$ cat src/rtl/spi_pkg.sv
// spi_pkg: shared widths, depth and types for the SPI TX FIFO.
package spi_pkg;
   localparam int SPI_DW = 12;
   localparam int SPI_TX_DEPTH = 8;
   typedef enum logic [1:0] {IDLE, ISSUE, WAIT_ACK} tx_state_e;
   typedef struct packed {
      logic cmd;
      logic [SPI_DW-1:0] data;
   } tx_entry_t;
endpackage

$ cat src/rtl/spi_tx_fifo_mem.sv
// spi_tx_fifo_mem: DEPTH x (DW+1) register array, synchronous write, asynchronous read.
module spi_tx_fifo_mem
   import spi_pkg::*;
#(
   parameter int DW = SPI_DW,
   parameter int DEPTH = SPI_TX_DEPTH
) (
   input  logic                     clk,
   input  logic                     we_i,
   input  logic [$clog2(DEPTH)-1:0] waddr_i,
   input  logic [DW:0]              wdata_i,
   input  logic [$clog2(DEPTH)-1:0] raddr_i,
   output logic [DW:0]              rdata_o
);
   logic [DW:0] mem_q [DEPTH];
   always_ff @(posedge clk)
      if (we_i) mem_q[waddr_i] <= wdata_i;
   assign rdata_o = mem_q[raddr_i];
endmodule

$ cat src/rtl/spi_tx_fifo.sv
// spi_tx_fifo: buffers {cmd, data} words from wishbone_if and replays them to spi_if via wr/ack.
// Optional SPI_TX_FIFO_STATUS_EN adds level and sticky ovf outputs.
module spi_tx_fifo
   import spi_pkg::*;
#(
   parameter int DW = SPI_DW,
   parameter int DEPTH = SPI_TX_DEPTH
) (
   input  logic                   clk,
   input  logic                   rst,
   input  logic [DW-1:0]          in_data,
   input  logic                   in_cmd,
   input  logic                   in_wr,
   output logic                   in_full,
   input  logic                   flush,
   output logic [DW-1:0]          out_data,
   output logic                   out_cmd,
   output logic                   out_wr,
   input  logic                   out_ack,
   output logic                   empty,
   output logic                   busy
`ifdef SPI_TX_FIFO_STATUS_EN
   ,
   output logic [$clog2(DEPTH):0] level,
   output logic                   ovf
`endif
);
   localparam int AW = $clog2(DEPTH);
   localparam int PW = AW + 1;
   localparam logic [AW:0] FULL_GAP = PW'(DEPTH);
   tx_state_e state_q, state_d;
   logic [AW:0] wr_ptr_q, wr_ptr_d, rd_ptr_q, rd_ptr_d;
   logic [DW-1:0] out_data_q, out_data_d;
   logic out_cmd_q, out_cmd_d, in_full_q, in_full_d, empty_q, empty_d;
   logic push, pop, load;
   logic [DW:0] head;
   spi_tx_fifo_mem #(.DW(DW), .DEPTH(DEPTH)) u_mem (
      .clk     (clk),
      .we_i    (push),
      .waddr_i (wr_ptr_q[AW-1:0]),
      .wdata_i ({in_cmd, in_data}),
      .raddr_i (rd_ptr_q[AW-1:0]),
      .rdata_o (head)
   );
   assign push = in_wr & ~in_full_q & ~flush;
   assign pop = (state_q == WAIT_ACK) & out_ack;
   assign load = (state_q == IDLE) & ~empty_q & ~flush;
   always_comb begin
      state_d = (state_q == IDLE) ? (load ? ISSUE : IDLE) :
                (state_q == ISSUE) ? WAIT_ACK : (out_ack ? IDLE : WAIT_ACK);
      // A flush while busy keeps the in-flight head so its ack still pops it.
      wr_ptr_d = flush ? rd_ptr_q + PW'(busy) : wr_ptr_q + PW'(push);
      rd_ptr_d = rd_ptr_q + PW'(pop);
      in_full_d = (wr_ptr_d - rd_ptr_d) == FULL_GAP;
      empty_d = wr_ptr_d == rd_ptr_d;
      out_data_d = load ? head[DW-1:0] : out_data_q;
      out_cmd_d = load ? head[DW] : out_cmd_q;
   end
   always_ff @(posedge clk or posedge rst)
      if (rst) begin
         state_q <= IDLE;
         wr_ptr_q <= '0;
         rd_ptr_q <= '0;
         out_data_q <= '0;
         out_cmd_q <= 1'b0;
         in_full_q <= 1'b0;
         empty_q <= 1'b1;
      end else begin
         state_q <= state_d;
         wr_ptr_q <= wr_ptr_d;
         rd_ptr_q <= rd_ptr_d;
         out_data_q <= out_data_d;
         out_cmd_q <= out_cmd_d;
         in_full_q <= in_full_d;
         empty_q <= empty_d;
      end
   assign out_wr = state_q == ISSUE;
   assign busy = state_q != IDLE;
   assign out_data = out_data_q;
   assign out_cmd = out_cmd_q;
   assign in_full = in_full_q;
   assign empty = empty_q;
`ifdef SPI_TX_FIFO_STATUS_EN
   logic ovf_q, ovf_d;
   assign ovf_d = flush ? 1'b0 : ovf_q | (in_wr & in_full_q);
   always_ff @(posedge clk or posedge rst)
      if (rst) ovf_q <= 1'b0;
      else ovf_q <= ovf_d;
   assign level = wr_ptr_q - rd_ptr_q;
   assign ovf = ovf_q;
`endif
endmodule

$ cat config.mk
export PLATFORM = asap7
export DESIGN_NAME = spi_tx_fifo
export DESIGN_NICKNAME = d
export VERILOG_FILES = /design/src/rtl/spi_pkg.sv /design/src/rtl/spi_tx_fifo_mem.sv /design/src/rtl/spi_tx_fifo.sv
export SDC_FILE = /design/constraint.sdc
export NUM_CORES = 1
export LEC_CHECK = 0
export ABC_AREA = 1
export BUFFER_PORTS_ARGS = -buffer_cell BUFx2_ASAP7_75t_R
export CAP_MARGIN = 30
export CORE_ASPECT_RATIO = 0.5
export CORE_MARGIN = 1
export CORE_UTILIZATION = 35
export CORNER = BC
export DETAILED_ROUTE_END_ITERATION = 10
export SLEW_MARGIN = 20
export SYNTH_ARGS = -nofsm -noshare
export SYNTH_HDL_FRONTEND = slang
export SYNTH_SLANG_ARGS = --single-unit
$ cat constraint.sdc
# times in ps, capacitances in fF
create_clock -name clk -period 230 [get_ports clk]
set_input_delay 23 -clock clk [delete_from_list [all_inputs] [get_ports clk]]
set_output_delay 23 -clock clk [all_outputs]
set_load 2 [all_outputs]
# Yosys cells after proc, flatten, opt, wreduce, memory -nomap -nowiden
# Memory sizes are Yosys's and may differ from the RTL's. A register that Yosys moved wholly into a read port is not among the register bits.
# Cells that the tools add are included.
# Widths: inputs -> output; s select.
word_totals:
  ff_bits: 12
  latchBits: 0
  ram_bits: 104
  mem_bits_ro: 0
  in_bits: 18
  out_inout_bits: 17
  word_cells: 31
  mem_count: 1
op_classes:
  n_addsub: 4
  multipliers: 0
  n_div: 0
  n_lt_le_gt_ge: 0
  n_eq_ne: 4
  shift: 0
  mux: 7
  bitwise: 8
  n_reduce_logical: 2
memory_table:
  columns: ["name", "depth", "word_bits", "rd", "rd_clocked_by_memory_dff", "wr", "line_no", "rtl"]
  rows:
  - ["u_mem.mem_q", 8, 13, 1, 1, 1, "spi_tx_fifo_mem.sv:15", "logic [DW:0] mem_q [DEPTH];"]
ops:
  columns: ["operator", "count"]
  rows:
  - ["$add 4x1->4", 3]
  - ["$mux 2", 3]
  - ["$and 1x1->1", 5]
  - ["$eq 4x4->1", 1]
  - ["$eq 4x4->1 const B", 1]
  - ["$mux 4", 1]
  - ["$sub 4x4->4", 1]
  - ["$mux 1", 3]
  - ["$not 1->1", 3]
  - ["$eq 2x1->1 const B", 1]
  - ["$eq 2x2->1 const B", 1]
  - ["$logic_not 2->1", 1]
  - ["$reduce_bool 2->1", 1]

# Logic depth before layout (Yosys ltp)
# Gate-level depths: netlist of the first run.
depth:
  depth_word: 7
  ltp_mapped: 10
  depth_no_buf: 10

# Hierarchy
# From an unflattened synthesis of the first run, not the netlist that was laid out.
unflattened:
  hier_cells: 793
  area_unflattened_um2: 100.106
modules_own_cells:
  columns: ["module", "instances", "cells_each", "area_per_inst_um2", "seq_area_each_um2"]
  rows:
  - ["spi_tx_fifo_mem", 1, 639, 78.105, 30.326]
  - ["spi_tx_fifo", 1, 154, 22.001, 9.477]

# Worst setup path before layout of the first run
# No wires, ideal clock.
synth_path:
  path_kind: "reg-to-reg"
  from: "register wr_ptr_q[0]"
  to: "memory u_mem.mem_q[6][10] (netlist bit)"
  setup_ps: 15.1
  t_arrival_ps: 186.0
  t_required_ps: 214.9
  slack_ps: 29.0
  stages_incl_launch_ff: 6
  n_path_buf: 1
  synth_period_minus_slack_ps: 201.0
  cell_sequence: "DFFASRHQNx1 > INVx1 > NOR3x1 > NAND2x1 > BUFx2 > OA21x2"
synth_rtl:
  columns: ["element", "line_no", "rtl"]
  rows:
  - ["from (decl)", "spi_tx_fifo.sv:32", "logic [AW:0] wr_ptr_q, wr_ptr_d, rd_ptr_q, rd_ptr_d;"]
  - ["from (signal assigned)", "spi_tx_fifo.sv:70", "wr_ptr_q <= wr_ptr_d;"]
  - ["to (decl)", "spi_tx_fifo_mem.sv:15", null]
# No word-level cell before the write port.

==> results.cfg, run 1 <==
[sta]
fin_skew_ps = 6.88
min_period_ps = 211
fin_crit_sh_pct = 91.9
worst_pin_slew_ps = 77.3
rsz0062_at_grt = no
timing.hold.ws_ps = -0.696
setup_violations = 0
slew_headroom_pct = 75.9
fin_setup_tns_ps = 0
slew_viol_final = 0
hold_viol = 2
max_freq_ghz = 4.73

[hold_path]
holdPathStages = 3
hold_class = in -> reg

[clock_tree]
cts_setup_buffers = 0
clockRootBuffer = BUFx8
insertion_delay_ps = 60
cts.sinks = 129
cts-resized-gates = 0
path_clk_slew_ps = 11
cts_buffers = 17
cts_max_path_buffers = 2
cts_htree_levels = 4
cts_tree = done

[pwr]
total_leakage_power_uw = 0.0603
power_uw = 5470
p_int_uw = 3650
switchingPower_uw = 1820
swShare_pct = 33.3
powerDensity_nw_per_um2 = 53500
pwr-share-clk_pct = 23.8
pwr-share-seq_pct = 35.1
share_comb_of_total_power_pct = 41.1
irDropWorstVdd_v = 0.0153

[yosys]
synth_cells = 642
mappedNetlistArea_um2 = 87.7
synth.ff_latch_count = 129
synth.area.top_cells = DFFHQNx1, NAND2x1, OA21x2, DFFASRHQNx1, AO21x1
ys_seq_area_share_pct = 45.4
ys_types = 27
avgSynthCellArea_um2 = 0.137
synth_top_area_share_pct = 34.6
synth_largest_area_cell = DFFHQNx1
synth_warnings = 1

[status]
violations = hold timing
status = finished with violations

[critical_path]
reg2regPathDepth = 7
critPathMaxFanout = 32
cp.arrival_ps = 253
required_ps = 271
endpoint_kind = register
worstPathCellList = INVx2, BUFx6f, AO21x1, AO21x1, NAND2x1, OAI21x1, OAI22x1
crit_path_top_delay_cell = DFFASRHQNx1
start_kind = register
path_common_cell = AO21x1
criticalPathCategory = reg -> reg
cp_slowest_stage_delay_ps = 61

[floorplan]
boundaryPins = 35
fp.dieH_um = 13.2
core_um2 = 247
start_util_pct = 35.5
die_area_um2 = 322
die_x_um = 24.4
rows = 41

[layout]
drive_gt1_share_pct = 32.6
area_delta_synth_final_pct = 16.7
layout_common_cells = NAND2x1, AO21x1, OA21x2, DFFHQNx1, BUFx2
diodes = 0
multi_input_area_um2 = 43.1
nFillCells = 1198
final_common_cell = NAND2x1
fin_nets = 746
regArea_um2 = 39.8

[global_route]
gr-total-overflow = 0
grt_first_pass_wirelength_um = 2800
grt_max_degree = 49
grt_util_all_layers_pct = 6.91
grt_pass1_vias = 5279

[place]
gp_congestion = 0.523
dp_hpwl_um = 1090
portBuffers = 34

[drt]
wl_per_cell_um = 2.15
antenna_left = 0
viasPerCell = 7.12
drc = 0
wirelength_um = 1770
first_iter_violations = 81
dr_total_vias = 5845
firstDrtPassIters = 3

[flow_run]
cap_violations = 0
timing repair:
action	CTS	global route
hold endpoints to repair	115	0
hold buffers	31	0
endpoints found under the setup margin	0	0
through the flow:
step | hold slack (ps) | util [%] | instance area [µm²] | cells | worst slack (ps)
floorplan | 28.6 | - | 88.8 | 666 | 29.0
global placement | 39.5 | 37.4 | 92.6 | 760 | 27.4
detailed placement | 39.5 | 37.4 | 92.6 | 760 | 24.6
CTS | 0.195 | 41.4 | 102 | 821 | 19.6
global route | 0.323 | 41.4 | 102 | 821 | 12.6
finish | -0.696 | 41.4 | 102 | 821 | 18.7
layer usage:
layer / share of wire (%) / track usage, % / routed length, µm / vias up
M1: - / - / - / 2296
M2: 48 / 18.2 / 843 / 3292
M3: 44 / 12.2 / 773 / 211
M4: 6.0 / 1.70 / 106 / 46
M5: 2.4 / 2.00 / 42 / 0
M6: 0 / 0 / 0 / 0
M7: 0 / 0 / 0 / -
flip-flops by register name, summed over array words and instances (netlist names):
register / cells
state_q: 2
out_cmd: 1
u_mem.mem_q: 104
out_data: 12
in_full: 1
rd_ptr_q: 4
empty: 1
wr_ptr_q: 4
power groups by stage:
stage	Combinational, µW	Clock, µW	Sequential, µW
global placement	2230	0	1950
floorplan	2030	0	1900
CTS	2260	1310	1920
global route	2370	1340	1950
finish	2250	1300	1920
detailed placement	2250	0	1950
critical path: cells and delay by family (launching register included):
family	cells	cell delay [ps]
AOI/OAI and AO/OA	4	59
buffers and inverters	2	50
DFF	1	61
and+or+nand+nor	1	9
layout make-up:
cell class / instances / area share, %
well taps: 82 / 2.34
flip-flops and latches: 129 / 38.9
inverters: 29 / 1.28
clock buffers: 22 / 6.61
multi-input cells: 440 / 42.1
tie cells: 25 / 1.07
repair buffers: 86 / 6.99
clock inverters: 8 / 0.755
synthesized netlist by cell type:
cell	n
NOR2x2	2
NAND2x1	132
BUFx2	30
BUFx6f	3
NAND2x2	4
AND3x1	15
BUFx4f	1
NOR3x1	1
NAND3x1	2
OAI21x1	21
AOI21x1	10
AND4x1	1
DFFASRHQNx1	25
XOR2x2	5
BUFx3	9
INVx1	26
NOR2x1	15
NOR3x2	1
DFFHQNx1	104
XOR2x1	1
TIEHIx1	1
INVx2	3
AND2x2	4
OAI22x1	13
AO21x1	107
OA21x2	104
XNOR2x2	2
cell families after synthesis:
group	count (synthesis)	share of synthesized area, %
XOR/XNOR	8	1.48
AO/OA/AOI/OAI	255	29.0
AND/OR/NAND/NOR	177	18.5
other	1	0.0499
buffers and inverters	72	5.52
flip-flops	129	45.4
path summary, 6_finish.rpt:
| check | from | to | slack [ps] |
|---|---|---|---|
| hold reg to reg | out_data[0] | out_data[0] | 39 |
| setup / recovery | rd_ptr_q[0] | out_data[3] | 19 |
| hold / removal | in_data[8] | u_mem.mem_q[1][8] | -0.7 |
| max in group asynchronous | rst | empty | 166 |
| setup reg to reg | rd_ptr_q[0] | out_data[3] | 19 |
| min in group asynchronous | rst | out_data[8] | 3 |
No activity file was read; power rests on OpenSTA's default activity.
==> run 2: changes to the inputs <==
Settings changed: CELL_PAD_IN_SITES_DETAIL_PLACEMENT set to 0, CELL_PAD_IN_SITES_GLOBAL_PLACEMENT set to 1, PLACE_DENSITY_LB_ADDON set to 0.1, REMOVE_ABC_BUFFERS set to 1.
==> run 2 against run 1 <==
Compared with the run above:
- highest routed layer unchanged
- count of clock-buffer cells in the layout grew 8
- design area is essentially flat
- via count shrank 0.74%
- core utilization is essentially flat
- critical path depth grew 1
- largest power group unchanged
- clock power is essentially flat
- the flow now finishes without violations
- critical path type unchanged
==> results.cfg, run 2 (synthesized netlist as in run 1, its figures left out) <==
[status]
status = complete, no violations

[drt]
first_iter_violations = 125
firstDrtPassIters = 2
wirelength_um = 1880
wl_m3_um = 815
wl_per_cell_um = 2.27
drc = 0
antenna_left = 0
wl_m2_um = 925
dr_total_vias = 5802
route.m4.wl_um = 90
viasPerCell = 7.02

[floorplan]
die_area_um2 = 322
start_util_pct = 35.5
boundaryPins = 35
die_x_um = 24.4
core_um2 = 247
rows = 41
fp.dieH_um = 13.2

[clock_tree]
path_clk_slew_ps = 9
cts_setup_buffers = 0
cts_htree_levels = 4
cts_max_path_buffers = 2
insertion_delay_ps = 58
cts_buffers = 17
cts-resized-gates = 0
cts_tree = done
cts_hold_buf = 28
clockRootBuffer = BUFx8
cts.sinks = 129

[layout]
fin_nets = 749
fin_area_um2 = 102
top_register = u_mem.mem_q
drive_gt1_share_pct = 33.1
fin_cells = 826
largest_reg_flops = 104
fin_util_pct = 41.4
area_delta_synth_final_pct = 16.7
diodes = 0
final_common_cell = NAND2x1
layout_common_cells = NAND2x1, AO21x1, OA21x2, DFFHQNx1, BUFx2

[place]
place_area_um2 = 92.9
dp_hpwl_um = 1140
dp_cells = 764
gp_congestion = 0.528
dp_slack_ps = 26.7
portBuffers = 34

[pwr]
swShare_pct = 32.8
total_leakage_power_uw = 0.0602
power_uw = 5470
share_comb_of_total_power_pct = 41.8
pwr-share-seq_pct = 35.0
irDropWorstVdd_v = 0.0113
powerDensity_nw_per_um2 = 53400
switchingPower_uw = 1790
pwr-share-clk_pct = 23.2
p_int_uw = 3670

[sta]
max_freq_ghz = 4.84
fin_crit_sh_pct = 89.8
worst_slack_ps = 23.4
worst_pin_slew_ps = 115
slew_viol_final = 0
rsz0062_at_grt = no
min_period_ps = 207
slew_headroom_pct = 63.9
setup_violations = 0
hold_viol = 0
fin_skew_ps = 5.40

[critical_path]
start_kind = register
endpoint_kind = register
r2r-start = state_q[1]
cp.arrival_ps = 249
critPathMaxFanout = 4
rr_endpoint = in_full
criticalPathCategory = reg -> reg
required_ps = 272
reg2regPathDepth = 8
r2r_slack_ps = 23

[global_route]
grt_first_pass_wirelength_um = 2890
grt_max_degree = 28
gr-total-overflow = 0
grt_util_all_layers_pct = 7.26
grt_pass1_vias = 5347

[hold_path]
worst_hold_path.endpoint = u_mem.mem_q[6][1]
worstHoldStart = in_data[1]
hold_class = in -> reg
holdPathStages = 3

[flow_run]
cap_violations = 0
run 2: metal layers:
metal  global-route usage (%)  vias up  part of all wire (%)
M3                       12.9      174                    43
M1                          -     2305                     -
M2                       18.9     3283                    49
M7                          0        -                     0
M5                       2.20        0                   2.3
M6                          0        0                     0
M4                       1.80       40                   4.8
run 2: critical path, stage by stage (launching register included):
cell and delay (ps):
DFFASRHQNx1 51, INVx1 18, NAND3x1 20, NOR2x1 17, AND2x2 19, XOR2x2 26, XOR2x1 19, NAND2x2 11
NOR2x2 7
run 2: worst max path at each step:
stage,start,endpoint,slack (ps),cells past startpoint
final,state_q[1],in_full,23,8
after global routing,state_q[1],in_full,14,8
after CTS,state_q[1],in_full,23,8
after detailed placement,state_q[1],empty,27,8
after global placement,state_q[1],in_full,28,8
after floorplan,rd_ptr_q[0],empty,-129,9
run 2: power by group through the flow:
stage | combinational [µW] | sequential, µW | clock [µW]
6_report | 2290 | 1910 | 1270
5_1_grt | 2400 | 1940 | 1310
4_1_cts | 2300 | 1920 | 1280
3_5_place_dp | 2280 | 1940 | 0
3_3_place_gp | 2280 | 1940 | 0
2_1_floorplan | 1870 | 1990 | 0
run 2: cell type report:
cell class / instances / area (µm²)
repair buffers: 89 / 7.44
multi-input cells: 440 / 43.1
well taps: 82 / 2.39
tie cells: 25 / 1.09
clock buffers: 30 / 7.19
inverters: 29 / 1.31
clock inverters: 2 / 0.146
fillers: 1236 / 145
flip-flops and latches: 129 / 39.8
run 2: through the flow:
step / setup TNS (ps) / hold WS [ps]
final: 0 / 1.14
after global routing: 0 / 0.104
after CTS: 0 / 0.169
after detailed placement: 0 / 38.9
after global placement: 0 / 39.6
after floorplan: -1892 / 28.6
==> run 3: changes to the inputs <==
Settings changed: SETUP_SLACK_MARGIN set to 30.0.
==> run 3 against run 2 <==
Compared with the run above:
- first-iteration DRC count rose by 0.80%
- combinational power rose by 5%
- design area rose by 1.7%
- worst hold slack got worse by 0.17 ps
- flip-flop and latch count did not move
- largest power group unchanged
- highest routed layer unchanged
==> results.cfg, run 3 (synthesized netlist as in run 1, its figures left out) <==
[critical_path]
crit_family = simple AND/OR/NAND/NOR gates
crit_start = in_full
start_kind = register
r2r-start = in_full
r2r_slack_ps = 31
criticalPathCategory = reg -> reg
reg2regPathDepth = 8
crit_buf_inv = 0
rr_endpoint = empty
cp_slowest_stage_delay_ps = 51
critPathMaxFanout = 6
worstPathCellList = NAND2x2, NOR3x2, NAND2x2, AND2x2, NOR2x1, NOR2x1, XNOR2x2, NOR2x2
path_depth = 8
endpoint_kind = register
cp.arrival_ps = 241
crit_path_end = empty
crit_path_top_delay_cell = DFFASRHQNx1
required_ps = 272

[sta]
fin_crit_sh_pct = 86.5
worst_pin_slew_ps = 114
max_freq_ghz = 5.03
slew_viol_final = 0
min_period_ps = 199
timing.hold.ws_ps = 0.967
rsz0062_at_grt = yes
fin_skew_ps = 5.42
slew_headroom_pct = 64.4
setup_violations = 0
hold_viol = 0

[drt]
drc = 0
first_iter_violations = 126
firstDrtPassIters = 3
viasPerCell = 7.00
antenna_left = 0
wirelength_um = 1930
dr_total_vias = 5903
wl_per_cell_um = 2.29

[global_route]
grt_pass1_vias = 5366
grt_util_all_layers_pct = 7.27
grt_max_degree = 28
busiest_layer = M2
gr-total-overflow = 0
grtUsagem2_pct = 19.0
m4_usage_pct = 1.80
m3_usage_pct = 12.9
grt_first_pass_wirelength_um = 2890

[clock_tree]
cts_tree = done
cts_htree_levels = 4
insertion_delay_ps = 58
cts_max_path_buffers = 2
clockRootBuffer = BUFx8
path_clk_slew_ps = 9
cts.sinks = 129
cts_buffers = 17

[floorplan]
boundaryPins = 35
die_area_um2 = 322
rows = 41
die_x_um = 24.4
core_um2 = 247
start_util_pct = 35.5
fp.dieH_um = 13.2

[status]
status = complete, no violations

[layout]
fin_nets = 766
fin_cells = 843
area_delta_synth_final_pct = 18.7
diodes = 0
largest_reg_flops = 104
drive_gt1_share_pct = 34.6
top_register = u_mem.mem_q
layout_common_cells = NAND2x1, AO21x1, OA21x2, DFFHQNx1, BUFx2
final_common_cell = NAND2x1

[flow_run]
cap_violations = 0

[pwr]
power_uw = 5570
powerDensity_nw_per_um2 = 53500
pwr-share-seq_pct = 34.2
switchingPower_uw = 1820
swShare_pct = 32.8
share_comb_of_total_power_pct = 43.0
total_leakage_power_uw = 0.0617
p_int_uw = 3740
pwr-share-clk_pct = 22.8
irDropWorstVdd_v = 0.0112

[place]
portBuffers = 34
dp_hpwl_um = 1140
gp_congestion = 0.528
dp_cells = 764

[hold_path]
hold_class = in -> reg
[run 3: changes by cell type in the layout (fill, tap and decap cells not counted), sizes merged]
| cell | before | now |
|---|---|---|
| BUF | 119 | 136 |
[run 3: worst min path at each step]
| stage | slack, ps | startpoint | to | cells after the start |
|---|---|---|---|---|
| floorplan | 29 | in_data[0] | u_mem.mem_q[2][0] | 1 |
| global placement | 40 | out_data[3] | out_data[3] | 1 |
| detailed placement | 39 | out_data[8] | out_data[8] | 1 |
| CTS | 0.2 | in_data[2] | u_mem.mem_q[4][2] | 3 |
| global route | 0.1 | in_data[9] | u_mem.mem_q[7][9] | 3 |
| finish | 1 | in_data[1] | u_mem.mem_q[6][1] | 3 |
[run 3: repair_timing]
action / CTS / global route
setup buffers: 3 / 12
setup endpoints to repair: 2 / 49
pin swaps: 1 / 2
gates resized for setup: 1 / 3
hold endpoints to repair: 120 / 3
hold buffers: 28 / 2
gates cloned: 0 / 2
[run 3: power groups by stage]
| stage | combinational [µW] | clock (µW) | sequential [µW] |
|---|---|---|---|
| 3_5_place_dp | 2280 | 0 | 1940 |
| 5_1_grt | 2520 | 1310 | 1930 |
| 3_3_place_gp | 2280 | 0 | 1940 |
| 2_1_floorplan | 1870 | 0 | 1990 |
| 6_report | 2400 | 1270 | 1900 |
| 4_1_cts | 2320 | 1280 | 1910 |
[run 3: layout make-up]
class	instances	area, µm²
multi-input combinational	440	43.1
tap	82	2.39
sequential	129	39.8
clock buffer	30	7.19
fill	1258	143
tie	25	1.09
inverter	29	1.33
timing repair buffer	106	9.13
clock inverter	2	0.146
[run 3: worst min-delay path, delay by kind of cell]
family                 cells  cell delay [ps]
AOI/OAI and AO/OA          1               18
buffers and inverters      2               29
[run 3: routing by layer]
metal / vias to the layer above / wire length [µm]
M7: - / 0
M6: 0 / 0
M5: 0 / 43
M4: 38 / 89
M3: 173 / 834
M2: 3354 / 963
M1: 2338 / -
[run 3: through the flow]
stage	util [%]	setup slack (ps)	area, µm²	setup TNS [ps]
after global routing	42.1	23.1	104	0
after detailed placement	37.5	26.7	92.9	0
after global placement	37.5	28.4	92.9	0
after CTS	41.4	30.8	103	0
after floorplan	-	-129	85.3	-1892
final	42.1	31.1	104	0
